### src/rtl/counter_pkg.sv
// counter_pkg: shared types, width helpers and parameter checks for counter_updown_mod
package counter_pkg;
  typedef enum logic {DIR_DOWN, DIR_UP} count_dir_e;
  function automatic int pre_width(input int unsigned prescale);
    return prescale <= 2 ? 1 : $clog2(prescale);
  endfunction
  function automatic bit params_ok(input int width, input longint unsigned max_val,
                                   input int unsigned prescale);
    return width >= 2 && width <= 32 && max_val >= 1 &&
           max_val <= (64'd1 << width) - 1 && prescale >= 1 && prescale <= 65536;
  endfunction
endpackage

### src/rtl/tick_prescaler.sv
// tick_prescaler: emits one tick every PRESCALE enabled cycles
module tick_prescaler
  import counter_pkg::*;
#(
  parameter int unsigned PRESCALE = 1
) (
  input  logic clk,
  input  logic reset_n,
  input  logic clr,
  input  logic en,
  output logic tick
);
  if (PRESCALE == 1) begin : g_direct
    assign tick = en;
  end else begin : g_count
    localparam int PW = pre_width(PRESCALE);
    localparam logic [PW-1:0] LAST = PW'(PRESCALE - 1);
    logic [PW-1:0] pre;
    assign tick = en && pre == LAST;
    always_ff @(posedge clk or negedge reset_n)
      if (!reset_n) pre <= '0;
      else pre <= clr || tick ? '0 : en ? pre + 1'b1 : pre;
  end
endmodule

### src/rtl/counter_updown_mod.sv
// counter_updown_mod: up/down modulo counter with clear, load, prescaler,
// terminal-count pulse, sticky overflow and compare match
module counter_updown_mod
  import counter_pkg::*;
#(
  parameter int          WIDTH    = 8,
  parameter int unsigned MAX_VAL  = (1 << WIDTH) - 1,
  parameter int unsigned PRESCALE = 1,
  parameter bit          SATURATE = 0
) (
  input  logic             clk,
  input  logic             reset_n,
  input  logic             clear,
  input  logic             load,
  input  logic [WIDTH-1:0] load_data,
  input  logic             en,
  input  logic             up,
  input  logic [WIDTH-1:0] cmp_val,
  input  logic             ovf_clr,
  output logic [WIDTH-1:0] count,
  output logic             tc,
  output logic             cmp_match,
  output logic             ovf_sticky
);
  if (!params_ok(WIDTH, longint'(MAX_VAL), PRESCALE)) begin : g_bad_params
    $error("counter_updown_mod: illegal parameter combination");
  end
  localparam logic [WIDTH-1:0] MAX = WIDTH'(MAX_VAL);
  logic tick, at_max, at_min, wrap, tc_nxt;
  logic [WIDTH-1:0] nxt, ld_val;
  count_dir_e dir;
  tick_prescaler #(.PRESCALE(PRESCALE)) u_pre (
    .clk(clk), .reset_n(reset_n), .clr(clear || load), .en(en), .tick(tick)
  );
  assign dir    = count_dir_e'(up);
  assign at_max = count == MAX;
  assign at_min = count == '0;
  assign wrap   = tick && (dir == DIR_UP ? at_max : at_min);
  assign ld_val = load_data > MAX ? MAX : load_data;
  // bound checks come before +/-1, so the arithmetic never leaves WIDTH bits
  always_comb begin
    nxt = clear ? '0 : load ? ld_val : !tick ? count :
          dir == DIR_UP ? (at_max ? (SATURATE ? MAX : '0) : count + 1'b1) :
                          (at_min ? (SATURATE ? '0 : MAX) : count - 1'b1);
    tc_nxt = !clear && !load && wrap;
  end
  always_ff @(posedge clk or negedge reset_n)
    if (!reset_n) begin
      count      <= '0;
      tc         <= 1'b0;
      ovf_sticky <= 1'b0;
    end else begin
      count      <= nxt;
      tc         <= tc_nxt;
      ovf_sticky <= tc_nxt || (ovf_sticky && !ovf_clr);
    end
  assign cmp_match = count == cmp_val;
endmodule
### config.mk
export PLATFORM = ihp-sg13g2
export DESIGN_NAME = counter_updown_mod
export DESIGN_NICKNAME = d
export VERILOG_FILES = /design/src/rtl/counter_pkg.sv /design/src/rtl/tick_prescaler.sv /design/src/rtl/counter_updown_mod.sv
export SDC_FILE = /design/constraint.sdc
export NUM_CORES = 1
export LEC_CHECK = 0
export ABC_CLOCK_PERIOD_IN_PS = 1000
export BUFFER_PORTS_ARGS = -buffer_cell sg13g2_buf_2
export CAP_MARGIN = 20
export CORE_AREA = 18 18 81 84
export DETAILED_ROUTE_END_ITERATION = 16
export DIE_AREA = 0 0 99 102
export GPL_ROUTABILITY_DRIVEN = 1
export HOLD_SLACK_MARGIN = 0.03
export PLACE_DENSITY = 0.62
export SETUP_SLACK_MARGIN = 0.5
export SLEW_MARGIN = 20
export SYNTH_ARGS = -nofsm -noshare
export SYNTH_HDL_FRONTEND = slang
export SYNTH_SLANG_ARGS = --single-unit
### constraint.sdc
create_clock -name clk -period 1 [get_ports clk]
set_input_delay 0 -clock clk [delete_from_list [all_inputs] [get_ports clk]]
set_output_delay 0 -clock clk [all_outputs]
set_load 0.005 [all_outputs]
==> impl_metrics.yaml, run 1 <==
run_status:
  outcome: "finished, final reports clean"
route:
  via_per_inst: 5.526
  dr.pass1.iters: 4
  routedWlPerCell_um: 21.13
  num_vias: 862
  wirelength_mm: 3.296
  drc_errors: 0
  ant_nets: 0
  drtIter0Drc: 55
die:
  fp.dieW_um: 99
  die_y_um: 102
  die_area_um2: 10100
  io_pins: 34
  fp-row-count: 17
  core_area_um2: 4010
  start_util_pct: 35.20
  num_tap_cells: 0
cells_and_area:
  num_antenna_cells: 0
  final_cells: 156
  fin_nets: 180
  area_growth_pct: 47.43
  multiInputGateArea_um2: 843.7
  regArea_um2: 504.4
  drive_above_1_share_pct: 37.82
  fill_cells: 239
sta:
  fin_skew_ns: 0.002723
  tightest_slew_ns: 0.2224
  report.final.slew_viol_count: 0
  hold_viol_final: 0
  setup_slack_ns: 0.05214
  setup_viol: 0
  slew_headroom_pct: 91.13
  drv_fanout: 0
  timing.final.crit_share_pct: 94.79
  fmax_mhz: 1055
  finalCriticalPeriod_ns: 0.9479
  rsz0062_at_grt: "yes"
placed_design:
  dp_hpwl_mm: 2.713
  gp_congestion: 0.4901
  pre_cts_ws_ns: 0.01648
  numPortBuffers: 33
  place_inst: 132
global_routing:
  grt_usage_pct: 4.683
  grt_max_degree: 9
  grt_overflow: 0
  grt_pass1_wl_mm: 5.284
  antenna_found_initial: 0
  grt_pass1_vias: 861
worst_setup_path:
  r2r-start: "count[0]"
  critPathMaxStageDelay_ns: 0.22
  worstPathCellList: "and4_2, a22oi_1, o21ai_1, and4_1"
  crit_slowest_cell: "and4_2"
  endpoint_kind: "flop"
  crit_type: "reg2reg"
  critical_path_arrival_ns: 0.99
  cp_max_fo: 5
  required_ns: 1.04
  crit_start: "count[0]"
  cp-start-kind: "flop"
cts:
  clock_latency_ns: 0.16
  cts_buffers: 3
  cts.sinks: 10
  path_clk_slew_ns: 0.05
  cts_tree: "done"
  cts_root_buffer: "buf_2"
  clockBufferDepth: 2
  postCtsHoldBufs: 3
  htree_num_levels: 1
yosys:
  ys_ff_latch: 10
  synth_common_cells: "dfrbpq_1 (10), xnor2_1 (10), nor2_1 (7), o21ai_1 (7)"
  syn-num-nets: 119
  ys.flop_type: "dfrbpq_1"
  netlist_area_um2: 1412
  syn_inst: 96
  ys_top_cells_by_area: "dfrbpq_1 (35%), xnor2_1 (10%), o21ai_1 (4.5%), a22oi_1 (3.8%), nor2_1 (3.6%)"
  synth_top_cell_by_area: "dfrbpq_1"
  synth-warning-count: 1
  synth_cell_type_count: 28
  ys_seq_area_share_pct: 34.71
  avgSynthCellArea_um2: 14.70
  yosysTopAreaCellShare_pct: 34.71
power_and_ir_drop:
  powerDensity_nw_per_um2: 488.1
  peakVddDrop_mv: 5.363
  p_leak_nw: 135.2
  p_total_mw: 1.016
run:
  drv_cap: 0
hold_path:
  min-delay-path-class: "in2reg"
  worstHoldStart: "load_data[0]"
[layer usage]
metal / up-vias / track usage (%) / routed length, um / part of all wire [%]
Metal2: 378 / 12.46 / 1830 / 56
Metal4: 0 / 0 / 68 / 2.1
Metal5: - / 0 / 0 / 0
Metal3: 16 / 6.838 / 1397 / 42
Metal1: 468 / - / - / -
[final cells by class]
| type | instances | area share [%] |
|---|---|---|
| inverter | 5 | 1.308 |
| timing repair buffer | 62 | 32.26 |
| clock buffer | 4 | 1.656 |
| sequential | 10 | 24.24 |
| multi-input combinational | 75 | 40.54 |
[sequential cells by signal, summed over array words and instances (netlist names)]
name,cells
ovf_sticky,1
count,8
tc,1
[final timing paths]
path | slack [ns] | depth (start not counted) | to
worst min-delay path | 0.02 | 3 | count[0]
worst max-delay path | 0.05 | 4 | count[5]
worst max register to register | 0.05 | 4 | count[5]
worst min register to register | 0.35 | 2 | ovf_sticky
max in group asynchronous | 0.57 | 2 | count[5]
min in group asynchronous | 0.26 | 2 | count[3]
[kinds of logic after synthesis]
group	share of synthesized area [%]
multiplexers	2.571
XOR/XNOR	13.37
AO/OA/AOI/OAI	13.36
AND/OR/NAND/NOR	29.70
flip-flops	34.71
buffers and inverters	6.299
[worst max-delay path: cells and delay by family (launching register included)]
kind            cells  cell delay [ns]
flops               1             0.21
compound gates      2             0.23
simple gates        2             0.40
[cells in the final DEF (no fill, tap or decap)]
master / n
nand4_1: 2
or3_2: 1
nand3_1: 3
buf_8: 8
nand2b_1: 2
and2_1: 4
dfrbpq_2: 8
or4_1: 2
dlygate4sd3_1: 3
a21oi_1: 3
nor2b_1: 3
xnor2_1: 10
and4_2: 1
nor3_1: 3
buf_1: 17
nor4_1: 1
inv_1: 5
nand3b_1: 1
nor2_1: 7
nor4_2: 1
a22oi_1: 5
buf_2: 38
and3_1: 2
a21o_1: 2
a21oi_2: 2
dfrbpq_1: 2
and4_1: 3
o21ai_1: 7
mux2_1: 2
xor2_1: 3
nand2_1: 5
[what timing repair did]
action	in CTS	in global routing
setup buffers	14	3
hold endpoints to repair	5	3
endpoints found under the setup margin	18	19
resized for setup	17	6
pin swaps	12	8
[power breakdown]
part | internal (mW) | switching, mW | total [mW]
Sequential | 0.576 | 0.0224 | 0.599
Combinational | 0.159 | 0.108 | 0.267
Clock | 0.0707 | 0.0788 | 0.150
[through the flow]
stage          utilization [%]  cell area, um^2  setup TNS [ns]  hold WS, ns
2_1_floorplan                -             1488               0      0.05268
3_3_place_gp             43.08             1727               0       0.1478
6_report                 51.90             2081               0      0.01935
3_5_place_dp             43.08             1727               0       0.1536
4_1_cts                  50.36             2019               0      0.01206
5_1_grt                  51.90             2081        -0.02827     0.008918
Note: power is estimated with default switching activity, not from simulation.
==> run 2, diff against run 1 <==
--- a/config.mk
+++ b/config.mk
@@ -5,15 +5,16 @@
 export SDC_FILE = /design/constraint.sdc
 export NUM_CORES = 1
 export LEC_CHECK = 0
-export ABC_CLOCK_PERIOD_IN_PS = 1000
+export ABC_CLOCK_PERIOD_IN_PS = 1100
 export BUFFER_PORTS_ARGS = -buffer_cell sg13g2_buf_2
 export CAP_MARGIN = 20
-export CORE_AREA = 18 18 81 84
+export CORE_AREA = 24 24 87 90
 export DETAILED_ROUTE_END_ITERATION = 16
-export DIE_AREA = 0 0 99 102
+export DIE_AREA = 0 0 111 114
 export GPL_ROUTABILITY_DRIVEN = 1
 export HOLD_SLACK_MARGIN = 0.03
-export PLACE_DENSITY = 0.62
+export MAX_ROUTING_LAYER = Metal4
+export PLACE_DENSITY = 0.6
 export SETUP_SLACK_MARGIN = 0.5
 export SLEW_MARGIN = 20
 export SYNTH_ARGS = -nofsm -noshare
==> constraint.sdc (replaced) <==
create_clock -name clk -period 1.1 [get_ports clk]
set_input_delay 0 -clock clk [delete_from_list [all_inputs] [get_ports clk]]
set_output_delay 0 -clock clk [all_outputs]
set_load 0.005 [all_outputs]
==> run 2 against run 1 <==
  * Global-route usage increased by 1.4 points
  * Hold slack improved by 0.013 ns
  * Worst setup slack better by 0.099 ns
  * Critical endpoint is now count[6]
  * Largest power group unchanged
==> impl_metrics.yaml, run 2 (synthesized netlist as in run 1, its figures left out) <==
sta:
  hold-worst-slack_ns: 0.03210
  rsz0062_at_grt: "yes"
  hold_viol_final: 0
  drv_fanout: 0
  setup_slack_ns: 0.1513
  tightest_slew_ns: 0.1959
  finalCriticalPeriod_ns: 0.9487
  setup_viol: 0
  timing.final.crit_share_pct: 86.24
  slew_headroom_pct: 92.19
  fin_skew_ns: 0.001973
  tns_ns: 0
  report.final.slew_viol_count: 0
  fmax_mhz: 1054
worst_setup_path:
  crit_type: "reg2reg"
  regToRegSetupSlack_ns: 0.15
  required_ns: 1.15
  critical_path_arrival_ns: 1.00
  cp_max_fo: 4
  endpoint_kind: "flop"
  cp-start-kind: "flop"
cells_and_area:
  fin_nets: 180
  num_antenna_cells: 0
  drive_above_1_share_pct: 37.18
  area_growth_pct: 45.12
  mostFrequentLayoutCells: "buf_2 (43), buf_1 (12), xnor2_1 (10)"
  regMostFlops: "count"
  reg.largest.list: "count (8), ovf_sticky (1), tc (1)"
  final_common_cell: "buf_2"
  final_area_um2: 2048
  largest_register_ffs: 8
  fill_cells: 231
  final_core_util_pct: 53.86
die:
  core_area_um2: 3803
  num_tap_cells: 0
  start_util_pct: 37.12
  die_area_um2: 12650
  fp-row-count: 16
  fp.dieW_um: 111
  io_pins: 34
  die_y_um: 114
global_routing:
  use_metal2_pct: 11.26
  gr-usage-metal3_pct: 6.678
  grt_overflow: 0
  grt_pass1_wl_mm: 6.098
  metal4_usage_pct: 0.1543
  grt_pass1_vias: 967
  grt_usage_pct: 6.100
  grt_busiest_layer: "Metal2"
  antenna_found_initial: 0
  grt_max_degree: 9
placed_design:
  pre_cts_ws_ns: 0.09557
  gp_congestion: 0.6730
  dpl-instance-area_um2: 1711
  dp_hpwl_mm: 2.966
  numPortBuffers: 33
route:
  ant_nets: 0
  num_vias: 886
  drtIter0Drc: 72
  wirelength_mm: 3.915
  routedWlPerCell_um: 25.10
  drc_errors: 0
  via_per_inst: 5.679
  dr.pass1.iters: 4
power_and_ir_drop:
  powerDensity_nw_per_um2: 451.2
  power.share.sequential_pct: 58.8
  sw_frac_of_total_pct: 22.07
  p_int_mw: 0.7202
  peakVddDrop_mv: 2.854
  pwr-share-comb_pct: 25.0
  power_frac_clock_pct: 16.2
  p_leak_nw: 121.1
  switching_power_mw: 0.2040
cts:
  clockBufferDepth: 2
  cts_buffers: 3
  cts.sinks: 10
  cts_tree: "done"
  clock_latency_ns: 0.16
  htree_num_levels: 1
  path_clk_slew_ns: 0.07
  cts_root_buffer: "buf_2"
run:
  drv_cap: 0
run_status:
  outcome: "finished, final reports clean"
hold_path:
  min-delay-path-class: "in2reg"
-- run 2: layer usage --
| metal | vias up | wire [um] |
|---|---|---|
| Metal5 | - | 0 |
| Metal4 | 0 | 121 |
| Metal3 | 22 | 1649 |
| Metal2 | 398 | 2144 |
| Metal1 | 466 | - |
-- run 2: final cells by class --
class	instances	area [um^2]	share of cell area, %
multi-input cells	75	838.3	40.92
repair buffers	62	644.1	31.44
flip-flops and latches	10	504.4	24.62
clock buffers	4	34.47	1.683
inverters	5	27.22	1.329
-- run 2: metrics by stage --
stage	power, mW	instances
2_1_floorplan	0.6495	96
3_3_place_gp	0.7192	130
3_5_place_dp	0.7242	130
4_1_cts	0.9159	152
5_1_grt	0.9730	156
6_report	0.9243	156
-- run 2: worst max-delay path, stage by stage (launching register included) --
cell	delay, ns
dfrbpq_2	0.21
nor4_2	0.17
buf_2	0.13
a22oi_1	0.08
o21ai_1	0.10
and4_1	0.15
-- run 2: path summary, 6_finish.rpt --
kind | start | end | cells after the start
setup / recovery | count[1] | count[6] | 5
setup reg to reg | count[1] | count[6] | 5
hold / removal | load_data[4] | count[4] | 3
hold reg to reg | ovf_sticky | ovf_sticky | 2
min in group asynchronous | reset_n | count[7] | 2
max in group asynchronous | reset_n | count[2] | 2
-- run 2: timing repair --
action,4_1_cts,5_1_grt
pin swaps,6,2
hold buffers,7,1
cloned,0,0
hold endpoints to repair,6,4
endpoints found under the setup margin,14,16
setup buffers,11,3
resized for setup,10,3
-- run 2: power by group through the flow --
| stage | Sequential, mW | Clock, mW | Combinational, mW |
|---|---|---|---|
| floorplan | 0.543 | 0 | 0.106 |
| global placement | 0.553 | 0 | 0.166 |
| detailed placement | 0.556 | 0 | 0.169 |
| CTS | 0.542 | 0.154 | 0.220 |
| global route | 0.545 | 0.170 | 0.258 |
| finish | 0.544 | 0.150 | 0.231 |
==> run 3, diff against run 2 <==
--- a/config.mk
+++ b/config.mk
@@ -8,9 +8,9 @@
 export ABC_CLOCK_PERIOD_IN_PS = 1100
 export BUFFER_PORTS_ARGS = -buffer_cell sg13g2_buf_2
 export CAP_MARGIN = 20
-export CORE_AREA = 24 24 87 90
+export CORE_AREA = 35 35 98 101
 export DETAILED_ROUTE_END_ITERATION = 16
-export DIE_AREA = 0 0 111 114
+export DIE_AREA = 0 0 133 136
 export GPL_ROUTABILITY_DRIVEN = 1
 export HOLD_SLACK_MARGIN = 0.03
 export MAX_ROUTING_LAYER = Metal4
==> run 3 against run 2 <==
  * Total power is 0.12% lower
  * Sequential power hardly changed
  * Count of clock-buffer cells in the layout stayed put
  * Maximum frequency is 1.9% lower
  * Combinational power hardly changed
  * Routed wire length is 7.1% higher
  * Clock skew hardly changed
  * Core utilization is 1.0 points lower
  * First-iteration DRC count is 49% lower
  * Sequential cell count stayed put
  * Worst setup slack worse by 0.019 ns
  * Largest power group unchanged
  * Highest routed layer unchanged
==> impl_metrics.yaml, run 3 (synthesized netlist as in run 1, its figures left out) <==
run_status:
  outcome: "finished, final reports clean"
route:
  via_per_inst: 5.780
  ant_nets: 0
  drc_errors: 0
  drtIter0Drc: 37
  routedWlPerCell_um: 27.96
  num_vias: 867
  route.metal3.wl_mm: 1.794
  wirelength_mm: 4.194
  dr.max_layer_used: "Metal4"
  route.metal4.wl_um: 76
  drt-metal2-wl_mm: 2.323
  dr.pass1.iters: 4
worst_setup_path:
  critPathMaxStageDelay_ns: 0.21
  crit_type: "reg2reg"
  r2r_cells: 5
  endpoint_kind: "flop"
  critical_path_arrival_ns: 1.02
  r2r_end: "count[5]"
  cp_num_cells: 5
  crit_slowest_cell: "dfrbpq_2"
  cp-start-kind: "flop"
  cp_max_fo: 5
  r2r-start: "count[1]"
  crit_start: "count[1]"
  worstPathCellList: "nor4_2, buf_2, a22oi_1, o21ai_1, and4_1"
  crit_buf_inv: 1
  regToRegSetupSlack_ns: 0.13
  crit_end: "count[5]"
  required_ns: 1.15
  crit_family: "simple AND/OR/NAND/NOR gates"
cts:
  cts.sinks: 10
  clock_latency_ns: 0.16
  cts_root_buffer: "buf_2"
  htree_num_levels: 1
  clockBufferDepth: 2
  cts_tree: "done"
  path_clk_slew_ns: 0.07
  cts_buffers: 3
global_routing:
  grt_overflow: 0
  grt_pass1_vias: 848
  antenna_found_initial: 0
  grt_max_degree: 9
  grt_pass1_wl_mm: 5.817
  grt_usage_pct: 4.114
run:
  drv_cap: 0
hold_path:
  min-delay-path-class: "in2reg"
sta:
  slew_headroom_pct: 92.09
  timing.final.crit_share_pct: 87.95
  setup_viol: 0
  hold_viol_final: 0
  tightest_slew_ns: 0.1983
  tns_ns: 0
  finalCriticalPeriod_ns: 0.9675
  drv_fanout: 0
  fin_skew_ns: 0.001475
  fmax_mhz: 1034
  hold-worst-slack_ns: 0.03059
  report.final.slew_viol_count: 0
  rsz0062_at_grt: "yes"
placed_design:
  place_inst: 130
  dp_hpwl_mm: 3.286
  gp_congestion: 0.6195
  numPortBuffers: 33
cells_and_area:
  mostFrequentLayoutCells: "buf_2 (39), xnor2_1 (10), buf_1 (10)"
  num_antenna_cells: 0
  final_common_cell: "buf_2"
  area_growth_pct: 42.42
  largest_register_ffs: 8
  final_cells: 150
  reg.largest.list: "count (8), ovf_sticky (1), tc (1)"
  fin_nets: 174
  regMostFlops: "count"
  drive_above_1_share_pct: 38.00
die:
  num_tap_cells: 0
  core_area_um2: 3803
  start_util_pct: 37.12
  die_area_um2: 18090
  fp-row-count: 16
  die_y_um: 136
  fp.dieW_um: 133
  io_pins: 34
power_and_ir_drop:
  peakVddDrop_mv: 2.567
  p_leak_nw: 123.2
  powerDensity_nw_per_um2: 459.2
==> run 3: cell count changes in the layout (fill, tap and decap cells not counted) <==
| cell | delta |
|---|---|
| buf_1 | -2 |
| buf_8 | +2 |
| dlygate4sd3_1 | -3 |
| buf_2 | -4 |
| buf_4 | +1 |
==> run 3: how the worst min path moves through the flow <==
stage | start | endpoint | slack, ns | depth (start not counted)
4_1_cts | load_data[2] | count[2] | 0.03 | 3
2_1_floorplan | clear | count[0] | 0.05 | 1
5_1_grt | reset_n | tc | 0.03 | 1
6_report | load_data[2] | count[2] | 0.03 | 3
3_5_place_dp | clear | count[0] | 0.15 | 2
3_3_place_gp | clear | count[0] | 0.15 | 2
==> run 3: what timing repair did <==
item / in CTS / in global routing
setup endpoints to repair: 14 / 17
gates resized for setup: 5 / 10
hold endpoints to repair: 4 / 0
hold buffers: 5 / 0
setup buffers: 7 / 4
pin swaps: 2 / 13
==> run 3: worst reg2reg max path, stage delays in order, from the launching register on <==
cell and delay (ns):
dfrbpq_2 0.21, nor4_2 0.16, buf_2 0.14, a22oi_1 0.08, o21ai_1 0.11, and4_1 0.16
==> run 3: metal layers <==
| layer | up-vias | GRT usage, % |
|---|---|---|
| Metal4 | 0 | 0 |
| Metal1 | 455 | - |
| Metal2 | 398 | 7.708 |
| Metal5 | - | - |
| Metal3 | 14 | 4.514 |
==> run 3: through the flow <==
step                      worst slack (ns)  total power, mW  instance area (um^2)  util, %
final                               0.1325           0.9232                  2010    52.86
after global routing               0.07656           0.9599                  2010    52.86
after CTS                           0.1771           0.8974                  1914    50.33
after detailed placement           0.09882           0.7240                  1711    44.99
after global placement              0.1300           0.7215                  1711    44.99
after floorplan                     0.1591           0.6495                  1441        -
==> run 3: cell type report <==
type	instances	area, um^2
flip-flops and latches	10	504.4
clock buffers	4	34.47
multi-input cells	75	838.3
inverters	5	27.22
fillers	236	1793
repair buffers	56	606.0
==> run 3: power breakdown <==
group | total, mW | internal, mW | switching, mW
Combinational | 0.232 | 0.133 | 0.0987
Sequential | 0.543 | 0.523 | 0.0202
Clock | 0.148 | 0.0646 | 0.0836
Total | 0.923 | 0.720 | 0.203
